--- src/rtl/pwm_pkg.sv ---
// Shared constants for the sine PWM generator: Q1.15 sine table and the
// scaling helper used to elaborate each channel's duty LUT.
package pwm_pkg;

  localparam int SIN_LEN = 36;

  localparam logic signed [15:0] SIN_Q15 [0:SIN_LEN-1] = '{
    16'sd0,      16'sd5690,   16'sd11207,  16'sd16384,  16'sd21063,  16'sd25102,
    16'sd28378,  16'sd30792,  16'sd32270,  16'sd32767,  16'sd32270,  16'sd30792,
    16'sd28378,  16'sd25102,  16'sd21063,  16'sd16384,  16'sd11207,  16'sd5690,
    16'sd0,     -16'sd5690,  -16'sd11207, -16'sd16384, -16'sd21063, -16'sd25102,
   -16'sd28378, -16'sd30792, -16'sd32270, -16'sd32767, -16'sd32270, -16'sd30792,
   -16'sd28378, -16'sd25102, -16'sd21063, -16'sd16384, -16'sd11207, -16'sd5690
  };

  // Rescale Q1.15 to +/-(2**(r-1)-1), rounding halves away from zero.
  function automatic int sin_lut(input int i, input int r);
    int v;
    int m;
    int p;
    v = int'(SIN_Q15[i % SIN_LEN]);
    m = (1 << (r - 1)) - 1;
    p = v * m;
    if (p >= 0) return (p + 16384) >>> 15;
    return -((-p + 16384) >>> 15);
  endfunction

endpackage

--- src/rtl/pwm_canal.sv ---
// One PWM channel: phase-offset sine lookup, amplitude scaling with
// saturation, carrier-synchronous duty update and output comparator.
module pwm_canal
  import pwm_pkg::*;
#(
  parameter int R     = 6,
  parameter int AW    = 8,
  parameter int STEPS = 36,
  parameter int SW    = 6,
  parameter int OFFS  = 0
) (
  input  logic          clk,
  input  logic          rst_n,
  input  logic          en_i,
  input  logic          pend_i,
  input  logic [R-1:0]  q_i,
  input  logic [SW-1:0] step_i,
  input  logic [AW-1:0] amp_i,
  output logic          pwm_o
);

  localparam int PW = R + AW + 1;

  logic signed [R-1:0]  lut [STEPS];
  logic        [SW:0]   idx_sum;
  logic        [SW-1:0] idx;
  logic signed [R-1:0]  s_val;
  logic signed [PW-1:0] s_ext;
  logic signed [PW-1:0] a_ext;
  logic signed [PW-1:0] prod;
  logic signed [PW-1:0] d_wide;
  logic        [R-1:0]  duty_shd;
  logic        [R-1:0]  duty_act_q;
  logic                 pwm_q;
  logic                 pwm_d;

  function automatic logic [R-1:0] sat_duty(input logic signed [PW-1:0] v);
    if (v < 0) return '0;
    if (v > PW'((2 ** R) - 1)) return '1;
    return v[R-1:0];
  endfunction

  for (genvar i = 0; i < STEPS; i++) begin : g_lut
    assign lut[i] = R'(sin_lut(i * SIN_LEN / STEPS, R));
  end

  // Shadow duty follows the step that will be active after the next pend.
  always_comb begin
    idx_sum = {1'b0, step_i} + (SW+1)'(OFFS);
    if (idx_sum >= (SW+1)'(STEPS)) idx = SW'(idx_sum - (SW+1)'(STEPS));
    else                           idx = idx_sum[SW-1:0];
    s_val    = lut[idx];
    s_ext    = PW'(s_val);
    a_ext    = $signed({{(R+1){1'b0}}, amp_i});
    prod     = s_ext * a_ext;
    d_wide   = PW'(2 ** (R - 1)) + (prod >>> AW);
    duty_shd = sat_duty(d_wide);
    pwm_d    = en_i & (q_i < duty_act_q);
  end

  always_ff @(posedge clk or negedge rst_n) begin
    if (!rst_n) begin
      duty_act_q <= R'(2 ** (R - 1));
      pwm_q      <= 1'b0;
    end else begin
      if (pend_i) duty_act_q <= duty_shd;
      pwm_q <= pwm_d;
    end
  end

  assign pwm_o = pwm_q;

endmodule

--- src/rtl/pwm_seno_multicanal.sv ---
// Multi-channel sine PWM: shared carrier counter and step sequencer feeding
// CH phase-shifted channels.
module pwm_seno_multicanal
  import pwm_pkg::*;
#(
  parameter int R     = 6,
  parameter int STEPS = 36,
  parameter int CH    = 3,
  parameter int NW    = 12,
  parameter int AW    = 8
) (
  input  logic                     clk,
  input  logic                     rst_n,
  input  logic                     en,
  input  logic [NW-1:0]            n_div,
  input  logic [AW-1:0]            amp,
  output logic [CH-1:0]            pwm_out,
  output logic [$clog2(STEPS)-1:0] step_idx,
  output logic                     step_tick
);

  localparam int SW = $clog2(STEPS);

  logic [R-1:0]  q_q, q_d;
  logic [NW-1:0] n_q, n_d;
  logic [NW-1:0] n_lim;
  logic [SW-1:0] step_q, step_d;
  logic          tick_q, tick_d;
  logic          pend;
  logic          adv;

  // n_div of zero behaves as one; compared live so a lowered divider acts at once.
  always_comb begin
    n_lim  = (n_div == '0) ? '0 : n_div - NW'(1);
    pend   = en & (q_q == '1);
    adv    = (n_q >= n_lim);
    q_d    = en ? q_q + R'(1) : q_q;
    n_d    = n_q;
    step_d = step_q;
    tick_d = 1'b0;
    if (pend) begin
      if (adv) begin
        n_d    = '0;
        step_d = (step_q == SW'(STEPS - 1)) ? '0 : step_q + SW'(1);
        tick_d = 1'b1;
      end else begin
        n_d = n_q + NW'(1);
      end
    end
  end

  always_ff @(posedge clk or negedge rst_n) begin
    if (!rst_n) begin
      q_q    <= '0;
      n_q    <= '0;
      step_q <= '0;
      tick_q <= 1'b0;
    end else begin
      q_q    <= q_d;
      n_q    <= n_d;
      step_q <= step_d;
      tick_q <= tick_d;
    end
  end

  for (genvar k = 0; k < CH; k++) begin : g_canal
    pwm_canal #(
      .R     (R),
      .AW    (AW),
      .STEPS (STEPS),
      .SW    (SW),
      .OFFS  (k * STEPS / CH)
    ) u_canal (
      .clk    (clk),
      .rst_n  (rst_n),
      .en_i   (en),
      .pend_i (pend),
      .q_i    (q_q),
      .step_i (step_d),
      .amp_i  (amp),
      .pwm_o  (pwm_out[k])
    );
  end

  assign step_idx  = step_q;
  assign step_tick = tick_q;

endmodule
--- config.mk ---
export PLATFORM = asap7
export DESIGN_NAME = pwm_seno_multicanal
export DESIGN_NICKNAME = d
export VERILOG_FILES = /design/src/rtl/pwm_pkg.sv /design/src/rtl/pwm_canal.sv /design/src/rtl/pwm_seno_multicanal.sv
export SDC_FILE = /design/constraint.sdc
export NUM_CORES = 1
export LEC_CHECK = 0
export BUFFER_PORTS_ARGS = -buffer_cell BUFx2_ASAP7_75t_R
export CORE_MARGIN = 2.5
export CORE_UTILIZATION = 46
export CORNER = BC
export DETAILED_ROUTE_END_ITERATION = 10
export HOLD_SLACK_MARGIN = 2.0
export PLACE_DENSITY = 0.6
export REMOVE_ABC_BUFFERS = 1
export SETUP_SLACK_MARGIN = 30.0
export SYNTH_ARGS = -nofsm -noshare
export SYNTH_HDL_FRONTEND = slang
export SYNTH_SLANG_ARGS = --single-unit
--- constraint.sdc ---
# times in ps, capacitances in fF
create_clock -name clk -period 1405 [get_ports clk]
set_input_delay 281 -clock clk [delete_from_list [all_inputs] [get_ports clk]]
set_output_delay 281 -clock clk [all_outputs]
set_load 2 [all_outputs]
==> results.md, run 1 <==
Clock tree:
- The H-tree was split into 2 levels.
- In this run, CTS created clock tree buffers numbering 5.
- The clock-pin slew of the registers on the worst-case setup and hold paths is 22 ps.
- The TritonCTS clock tree is done.
- The cell sitting at the root of the clock tree is a BUFx4.
- The number of resized instances in the post-cts repair step is 0.
- Clock latency on the worst-skew pair, taken at its later pin, is 45 ps.
- Buffers inserted to repair hold after CTS numbered 0.
- Counting every sink on the clock net gives 46.
- In this run the deepest clock path goes through 2 buffers.
- The post-CTS repair timing setup buffer count is 0.

Yosys:
- The cell accounting for the most synthesized area is DFFASRHQNx1.
- In this run the cell area of the synthesized design comes to approximately 130 um2.
- The part of the Yosys area used for sequential elements is a little over an eighth.
- After synthesis, the most frequently instantiated cells are AND2x2 (157), INVx1 (145), FAx1 (72), NAND2x1 (70), XNOR2x2 (63).
- The proportion of register bits with asynchronous set or reset after synthesis is 100.0%.
- The distinct cell type count of the synthesized netlist is 47.
- The total of warnings raised by yosys is 1.
- By area the synthesized netlist is led by DFFASRHQNx1 (13%), FAx1 (11%), AND2x2 (11%).
- The number of cells produced by synthesis is 1137.
- The most used flip-flop cell after synthesis is DFFASRHQNx1.
- The average instance in the mapped netlist occupies approximately 0.11 um2.
- The synthesized design devotes to its leading area cell type 13.34% of total area.
- Synthesis inferred 46 register bits.
- The most common cell in the synthesized netlist is AND2x2.

Floorplanning:
- The die span in x is around 22 um.
- The floorplan core area is 276.6 um2.
- The floorplan has 61 rows.
- For this configuration, the core starts out at a cell density of 47.26%.
- Measured along the y axis, the die boundary spans about 22 um.
- The die covers 477.7 um2.
- The top-level port count is 33.

GRT:
- The first global-routing pass estimated 4.313 mm of wire.
- Summed over all layers, the global routing overflow is 0.
- Entering global routing, the biggest net connects 47 pins.
- The via count of the first global-routing pass is between 8000 and 9000.
- In the global route stage, overall resource usage came out at 6.628%.

Place:
- Input and output buffers added on the ports amount to 32.
- The routability congestion estimate is 0.5631.
- Detailed placement ended at an HPWL of 2.087 mm.

Critical path:
- At the worst endpoint, the required time is roughly 1400 ps.
- The worst setup path is of the in -> reg kind.
- The largest fanout of any net on the critical path is 24.
- The worst endpoint data arrival time is 1229 ps.
- The worst register-to-register path ends at g_canal[0].u_canal.duty_act_q[4]$_DFFE_PN0P_.
- The minimum setup slack among reg-to-reg paths is about 450 ps.
- Counting cells, the worst reg-to-reg path comes to 29.
- The slowest stage of the critical path is the FAx1 cell.
- The critical path launch point is n_div[2].
- The most frequent cell on the critical path is AO32x1.
- The critical register-to-register path startpoint is q_q[1]$_DFFE_PN0P_.
- The last element of the critical path is g_canal[0].u_canal.duty_act_q[4]$_DFFE_PN0P_.
- In this design, the stage delay of the slowest critical-path cell is 75 ps.
- The capturing element type of the critical path is a register.
- The kind of launch point of the worst setup path is an input pin.

Cells and area:
- For this run, the share of the core covered by cells in the final layout is 48.50%.
- Cells with a size suffix above 1 make up 38.65% of the layout.
- The number of fill cells in the layout is 1520.
- The count of nets after finishing is 1248.
- The number of antenna diodes in the final layout is 0.
- The area growth from synthesis to final layout is 2.610%.

Timing:
- The smallest clock period supported by the final layout is computed as ~1200 ps.
- For the final routed database, the setup TNS stands at 0 ps.
- The setup clock skew after layout is 3.329 ps.
- Setup repair after global routing left no endpoint under its margin.
- The final number of max-transition violations is 0.
- At the pin with the least slew margin, the transition time is 179.9 ps.
- The final-report hold violation count was 0.
- After layout, the worst path uses a little under nine tenths of the clock period.
- Derived from the worst setup path, the maximum achievable clock frequency is ~840 MHz.
- The count of final setup violators is 0.
- The worst slew margin relative to its limit is 43.77%.

Min path:
- The worst hold path belongs to the class reg -> reg.

Route:
- After detailed routing, the total wire length is 2.657 mm.
- Using the TritonRoute via totals, the vias-per-cell ratio works out to 7.576.
- For this block, the initial DRC count from the detailed router was between 200 and 300.
- For this run, the detailed router's first-pass iteration total came to 4.
- The average detailed-routed wire length per instance is about 2.1 um.
- The vias after detailed routing is 9667.
- For this run, design rule violations remaining after detail routing come to 0.
- The count of nets left with antenna violations once routing finished came out at 0.

Pwr:
- Summed over all cells, the static leakage comes to 0.09392 uW.
- Across the VDD grid, the largest voltage drop is 2456 uV.
- The power per cell area is 8012 nW/um2.

Flow run:
- The tool flagged a number of max-cap violations equal to 0.

Run status:
- The run finished with clean final reports.
sequential cells by signal, summed over array words and instances, names as in the netlist:
signal                      cells
g_canal.u_canal.duty_act_q     18
g_canal.u_canal.pwm_o           3
n_q                            12
q_q                             6
step_idx                        6
step_tick                       1
how the worst min path moves through the flow:
stage,cells after the start,start,slack [ps],end
CTS,1,g_canal[1].u_canal.duty_act_q[5]$_DFFE_PN1P_,40,g_canal[1].u_canal.duty_act_q[5]$_DFFE_PN1P_
detailed placement,1,g_canal[1].u_canal.duty_act_q[5]$_DFFE_PN1P_,39,g_canal[1].u_canal.duty_act_q[5]$_DFFE_PN1P_
global route,1,g_canal[1].u_canal.duty_act_q[5]$_DFFE_PN1P_,41,g_canal[1].u_canal.duty_act_q[5]$_DFFE_PN1P_
global placement,1,g_canal[1].u_canal.duty_act_q[5]$_DFFE_PN1P_,39,g_canal[1].u_canal.duty_act_q[5]$_DFFE_PN1P_
floorplan,1,g_canal[1].u_canal.duty_act_q[5]$_DFFE_PN1P_,38,g_canal[1].u_canal.duty_act_q[5]$_DFFE_PN1P_
finish,1,g_canal[1].u_canal.duty_act_q[5]$_DFFE_PN1P_,39,g_canal[1].u_canal.duty_act_q[5]$_DFFE_PN1P_
metal layers:
metal / share of wire (%) / global-route usage [%] / vias up / routed length [um]
M5: 1.4 / 0.9654 / 0 / 38
M6: 0 / 0 / 0 / 0
M4: 7.7 / 0.8636 / 41 / 205
M2: 41 / 16.56 / 5547 / 1099
M7: 0 / 0 / - / 0
M1: - / - / 3590 / -
M3: 49 / 13.53 / 489 / 1312
cell usage in the layout (no fill, tap or decap), drive strengths merged, types with 3 or more instances in the layout:
| cell type | count |
|---|---|
| AND2 | 158 |
| AND3 | 35 |
| AND4 | 24 |
| AO21 | 62 |
| AO211 | 3 |
| AO22 | 12 |
| AO221 | 15 |
| AO32 | 12 |
| AOI21 | 14 |
| AOI211 | 6 |
| BUF | 42 |
| DFFASRHQN | 46 |
| FA | 72 |
| INV | 150 |
| MAJ | 27 |
| NAND2 | 71 |
| NAND3 | 3 |
| NOR2 | 53 |
| NOR3 | 4 |
| OA21 | 48 |
| OA211 | 31 |
| OA22 | 3 |
| OA31 | 5 |
| OAI21 | 20 |
| OAI22 | 3 |
| OR2 | 29 |
| OR3 | 41 |
| OR4 | 12 |
| OR5 | 5 |
| TIEHI | 46 |
| XNOR2 | 70 |
| XOR2 | 24 |
layout make-up:
type / count / area [um2] / area share (%)
inverters: 148 / 6.532 / 4.870
multi-input cells: 870 / 101.0 / 75.29
flip-flops and latches: 46 / 17.44 / 13.00
tie cells: 46 / 2.012 / 1.500
repair buffers: 36 / 2.683 / 2.000
well taps: 122 / 3.558 / 2.652
clock inverters: 2 / 0.1750 / 0.1304
clock buffers: 6 / 0.7436 / 0.5543
through the flow:
| stage | total power (uW) | instances | worst slack, ps | instance area, um2 | hold slack, ps |
|---|---|---|---|---|---|
| after CTS | 1078 | 1276 | 212.8 | 134.1 | 39.80 |
| after global routing | 1121 | 1276 | 178.1 | 134.1 | 41.32 |
| after global placement | 1041 | 1268 | 187.4 | 133.2 | 39.24 |
| after detailed placement | 1046 | 1268 | 168.2 | 133.2 | 39.49 |
| final | 1075 | 1276 | 207.8 | 134.1 | 39.46 |
| after floorplan | 957.4 | 1110 | 211.7 | 127.0 | 38.04 |
kinds of logic after synthesis:
group	after synthesis	synth area share (%)
AOI/OAI and AO/OA	241	21.48
other	1	0.03346
xor gates and xnor gates	94	11.62
buffers and inverters	220	9.369
and+or+nand+nor	436	30.20
DFF	46	13.34
adders and majority gates	99	13.95
critical path, delay by kind of cell:
| kind | cells | cell delay, ps |
|---|---|---|
| compound gates | 14 | 404 |
| simple gates | 6 | 222 |
| fa+ha+maj | 3 | 133 |
| buf+inv | 5 | 107 |
| xor+xnor | 3 | 66 |
power breakdown:
group | switching [uW] | leakage [uW] | internal, uW
logic | 463 | 0.0879 | 478
registers | 26.6 | 0.00530 | 75.2
clock network | 17.6 | 0.000739 | 14.3
Power figures use the tool's default switching activity.
==> run 2: changes to the inputs <==
clock period = 1320 ps   (was 1405 ps; I/O delays follow)
==> results.md, run 2 (synthesized netlist as in run 1, its figures left out) <==
Route:
- The average vias per placed instance is around 7.5.
- The average detailed-routed wire length per instance is 2.089 um.
- The number of nets with antenna violations after routing is 0.
- The M3 wire length is 1.307 mm.
- The total length of routed wires is between 2 and 3 mm.
- The wire length on M4 is 193 um.
- After the first detailed-routing iteration, the DRC count stood at 313.
- The number of detailed-route iterations in the first pass is 4.
- The vias after detailed routing is 9501.
- The detailed-routing wirelength on M2 is about 1.1 mm.
- The DRC violation count after routing is 0.

Critical path:
- Along the worst path, the maximum fanout reaches 14.
- The kind of launch point of the worst setup path is an input pin.
- The most frequent cell on the critical path is OA211x2.
- Across all register-to-register paths, the minimum setup slack is 401 ps.
- The logic depth of the worst register-to-register path is 28.
- The critical path ends at g_canal[0].u_canal.duty_act_q[4]$_DFFE_PN0P_.
- The required time of the worst setup path is 1352 ps.
- The critical path launch point is n_div[2].
- The capturing element type of the critical path is a register.
- Data arrives at the worst endpoint at 1185 ps.
- The worst register-to-register path ends at g_canal[0].u_canal.duty_act_q[4]$_DFFE_PN0P_.
- The startpoint identified for the worst register-to-register timing path is q_q[1]$_DFFE_PN0P_.
- The maximum single-stage delay on the critical path is 76 ps.
- The kind of critical path is in -> reg.
- The slowest stage of the critical path is the FAx1 cell.

Cells and area:
- The largest register by flop count is g_canal.u_canal.duty_act_q.
- The number of fill cells in the layout is 1635.
- The share of final-layout standard cells stronger than drive strength 1 is 38.59%.
- The library cells used most frequently in the layout, excluding fill and tap cells, are AND2x2 (157), INVx1 (145), FAx1 (72), NAND2x1 (70), XNOR2x2 (63).
- For this run, the share of the core covered by cells in the final layout is 48.50%.
- At the end of the flow, the number of nets in the layout was 1247.
- From synthesis to final layout, the design area changed by 2.610%.
- The largest registers in the layout are g_canal.u_canal.duty_act_q x18, n_q x12.
- Leaving out fill and tap cells, the most frequent cell in the layout is AND2x2.
- The number of flip-flops in the largest register is 18.
- The number of diodes is 0.

Place:
- The count of input and output buffers is 32.
- Detailed placement finished with a half-perimeter wire length of 2.119 mm.
- Routability-driven placement finished with a final weighted congestion of 0.6297.
- OpenSTA, run right after detailed placement, puts the worst setup slack at between 100 and 150 ps.

Timing:
- The final-report hold violation count is 0.
- The count of final setup violators is 0.
- The final number of max-transition violations was 0.
- The worst path setup slack after routing is ~170 ps.
- Setup repair after global routing left no endpoint under its margin.
- The pin slew with the least headroom to its limit is 176.4 ps.
- The setup TNS after final layout is 0 ps.
- For this run, the top clock speed supported by timing is 867.2 MHz.
- The worst path in the final design needs a cycle of between 1000 and 1500 ps, including I/O delays and setup.
- The setup clock skew after layout is 4.296 ps.
- The final critical path takes up 87.36% of the cycle.
- The worst slew margin relative to its limit is 44.88%.

GRT:
- The overall routing resource usage is 6.728%.
- The first global-routing pass estimated 4.388 mm of wire.
- The total grt overflow is 0.
- Entering global routing, the biggest net connects 47 pins.
- The via count of the first global-routing pass is 8788.

Clock tree:
- The CTS H-tree depth is 2.
- The number of sinks on the clock net is 46.
- The number of resized instances in the post-cts repair step is 0.
- Clock tree synthesis inserted a total of 5 buffers.
- No sink is reached through more buffers than the 2 on the longest clock path.
- The post-CTS repair timing setup buffer count is 0.
- The later pin in the worst-skew pair is clocked with a latency of between 40 and 50 ps.
- The clock tree root buffer cell is BUFx4.
- The clock-pin slew of the registers on the worst-case setup and hold paths is ~25 ps.
- The cts-stage hold buffer count is 0.
- TritonCTS built the clock tree.

Pwr:
- The cell leakage power is 0.09381 uW.
- In this run the power density over the cells is between 8000 and 9000 nW/um2.
- Across the VDD grid, the largest voltage drop is roughly 3100 uV.
- Power comes to 1128 uW.

Floorplanning:
- The die span in x is 21.86 um.
- The placement row count is around 60.
- The vertical die dimension is 21.86 um.
- The die covers 477.7 um2.
- During I/O placement, the number of pins put on the boundary was 33.
- The floorplan core area is 276.6 um2.
- For this configuration, the core starts out at a cell density of 47.26%.

Run status:
- The run finished with clean final reports.

Min path:
- The path class of the lowest-slack min-delay path is reg -> reg.

Flow run:
- The tool flagged a number of max-cap violations equal to 0.
==> run 2: cell types whose count changed in the layout (fill, tap and decap cells not counted) <==
| cell | previous run | this run |
|---|---|---|
| BUFx12 | 1 | 0 |
| BUFx3 | 4 | 3 |
| CKINVDCx5p33 | 0 | 1 |
| INVx3 | 2 | 1 |
| INVx4 | 0 | 2 |
| INVx5 | 1 | 0 |
==> run 2: power by group <==
| group | switching, uW | internal [uW] |
|---|---|---|
| Combinational | 486 | 503 |
| Clock | 19.8 | 10.9 |
| Sequential | 28.0 | 80.0 |
==> run 2: layer usage <==
metal	vias up	track usage, %	share of wire [%]
M2	5424	17.01	42
M5	6	1.132	1.6
M3	444	13.40	49
M6	2	0	0.038
M7	-	0	0
M4	35	0.9362	7.2
M1	3590	-	-
==> run 2: cell type report <==
| class | instances | area, um2 | area share [%] |
|---|---|---|---|
| sequential | 46 | 17.44 | 13.00 |
| inverter | 148 | 6.532 | 4.870 |
| timing repair buffer | 35 | 2.595 | 1.935 |
| tap | 122 | 3.558 | 2.652 |
| clock buffer | 5 | 0.5103 | 0.3804 |
| tie | 46 | 2.012 | 1.500 |
| clock inverter | 3 | 0.4957 | 0.3696 |
| multi-input combinational | 870 | 101.0 | 75.29 |
==> run 2: worst min-delay path by stage <==
stage	start	end	slack (ps)	depth (start not counted)
floorplan	g_canal[1].u_canal.duty_act_q[5]$_DFFE_PN1P_	g_canal[1].u_canal.duty_act_q[5]$_DFFE_PN1P_	38	1
global placement	g_canal[1].u_canal.duty_act_q[5]$_DFFE_PN1P_	g_canal[1].u_canal.duty_act_q[5]$_DFFE_PN1P_	39	1
detailed placement	g_canal[1].u_canal.duty_act_q[5]$_DFFE_PN1P_	g_canal[1].u_canal.duty_act_q[5]$_DFFE_PN1P_	41	1
CTS	g_canal[1].u_canal.duty_act_q[5]$_DFFE_PN1P_	g_canal[1].u_canal.duty_act_q[5]$_DFFE_PN1P_	41	1
global route	g_canal[1].u_canal.duty_act_q[5]$_DFFE_PN1P_	g_canal[1].u_canal.duty_act_q[5]$_DFFE_PN1P_	42	1
finish	g_canal[1].u_canal.duty_act_q[5]$_DFFE_PN1P_	g_canal[1].u_canal.duty_act_q[5]$_DFFE_PN1P_	41	1
==> run 2: critical path, delay by kind of cell <==
| kind | cells | cell delay [ps] |
|---|---|---|
| AO/OA/AOI/OAI | 13 | 345 |
| AND/OR/NAND/NOR | 8 | 295 |
| adder cells (fa/ha/maj) | 3 | 134 |
| buffers and inverters | 4 | 94 |
| XOR/XNOR | 2 | 40 |
==> run 2: per-stage QoR <==
stage	instance area, um2	cells	hold WS [ps]
5_1_grt	134.1	1275	42.39
3_3_place_gp	133.1	1267	39.33
4_1_cts	134.1	1275	41.18
3_5_place_dp	133.1	1267	40.65
2_1_floorplan	127.0	1110	38.04
6_report	134.1	1275	40.73
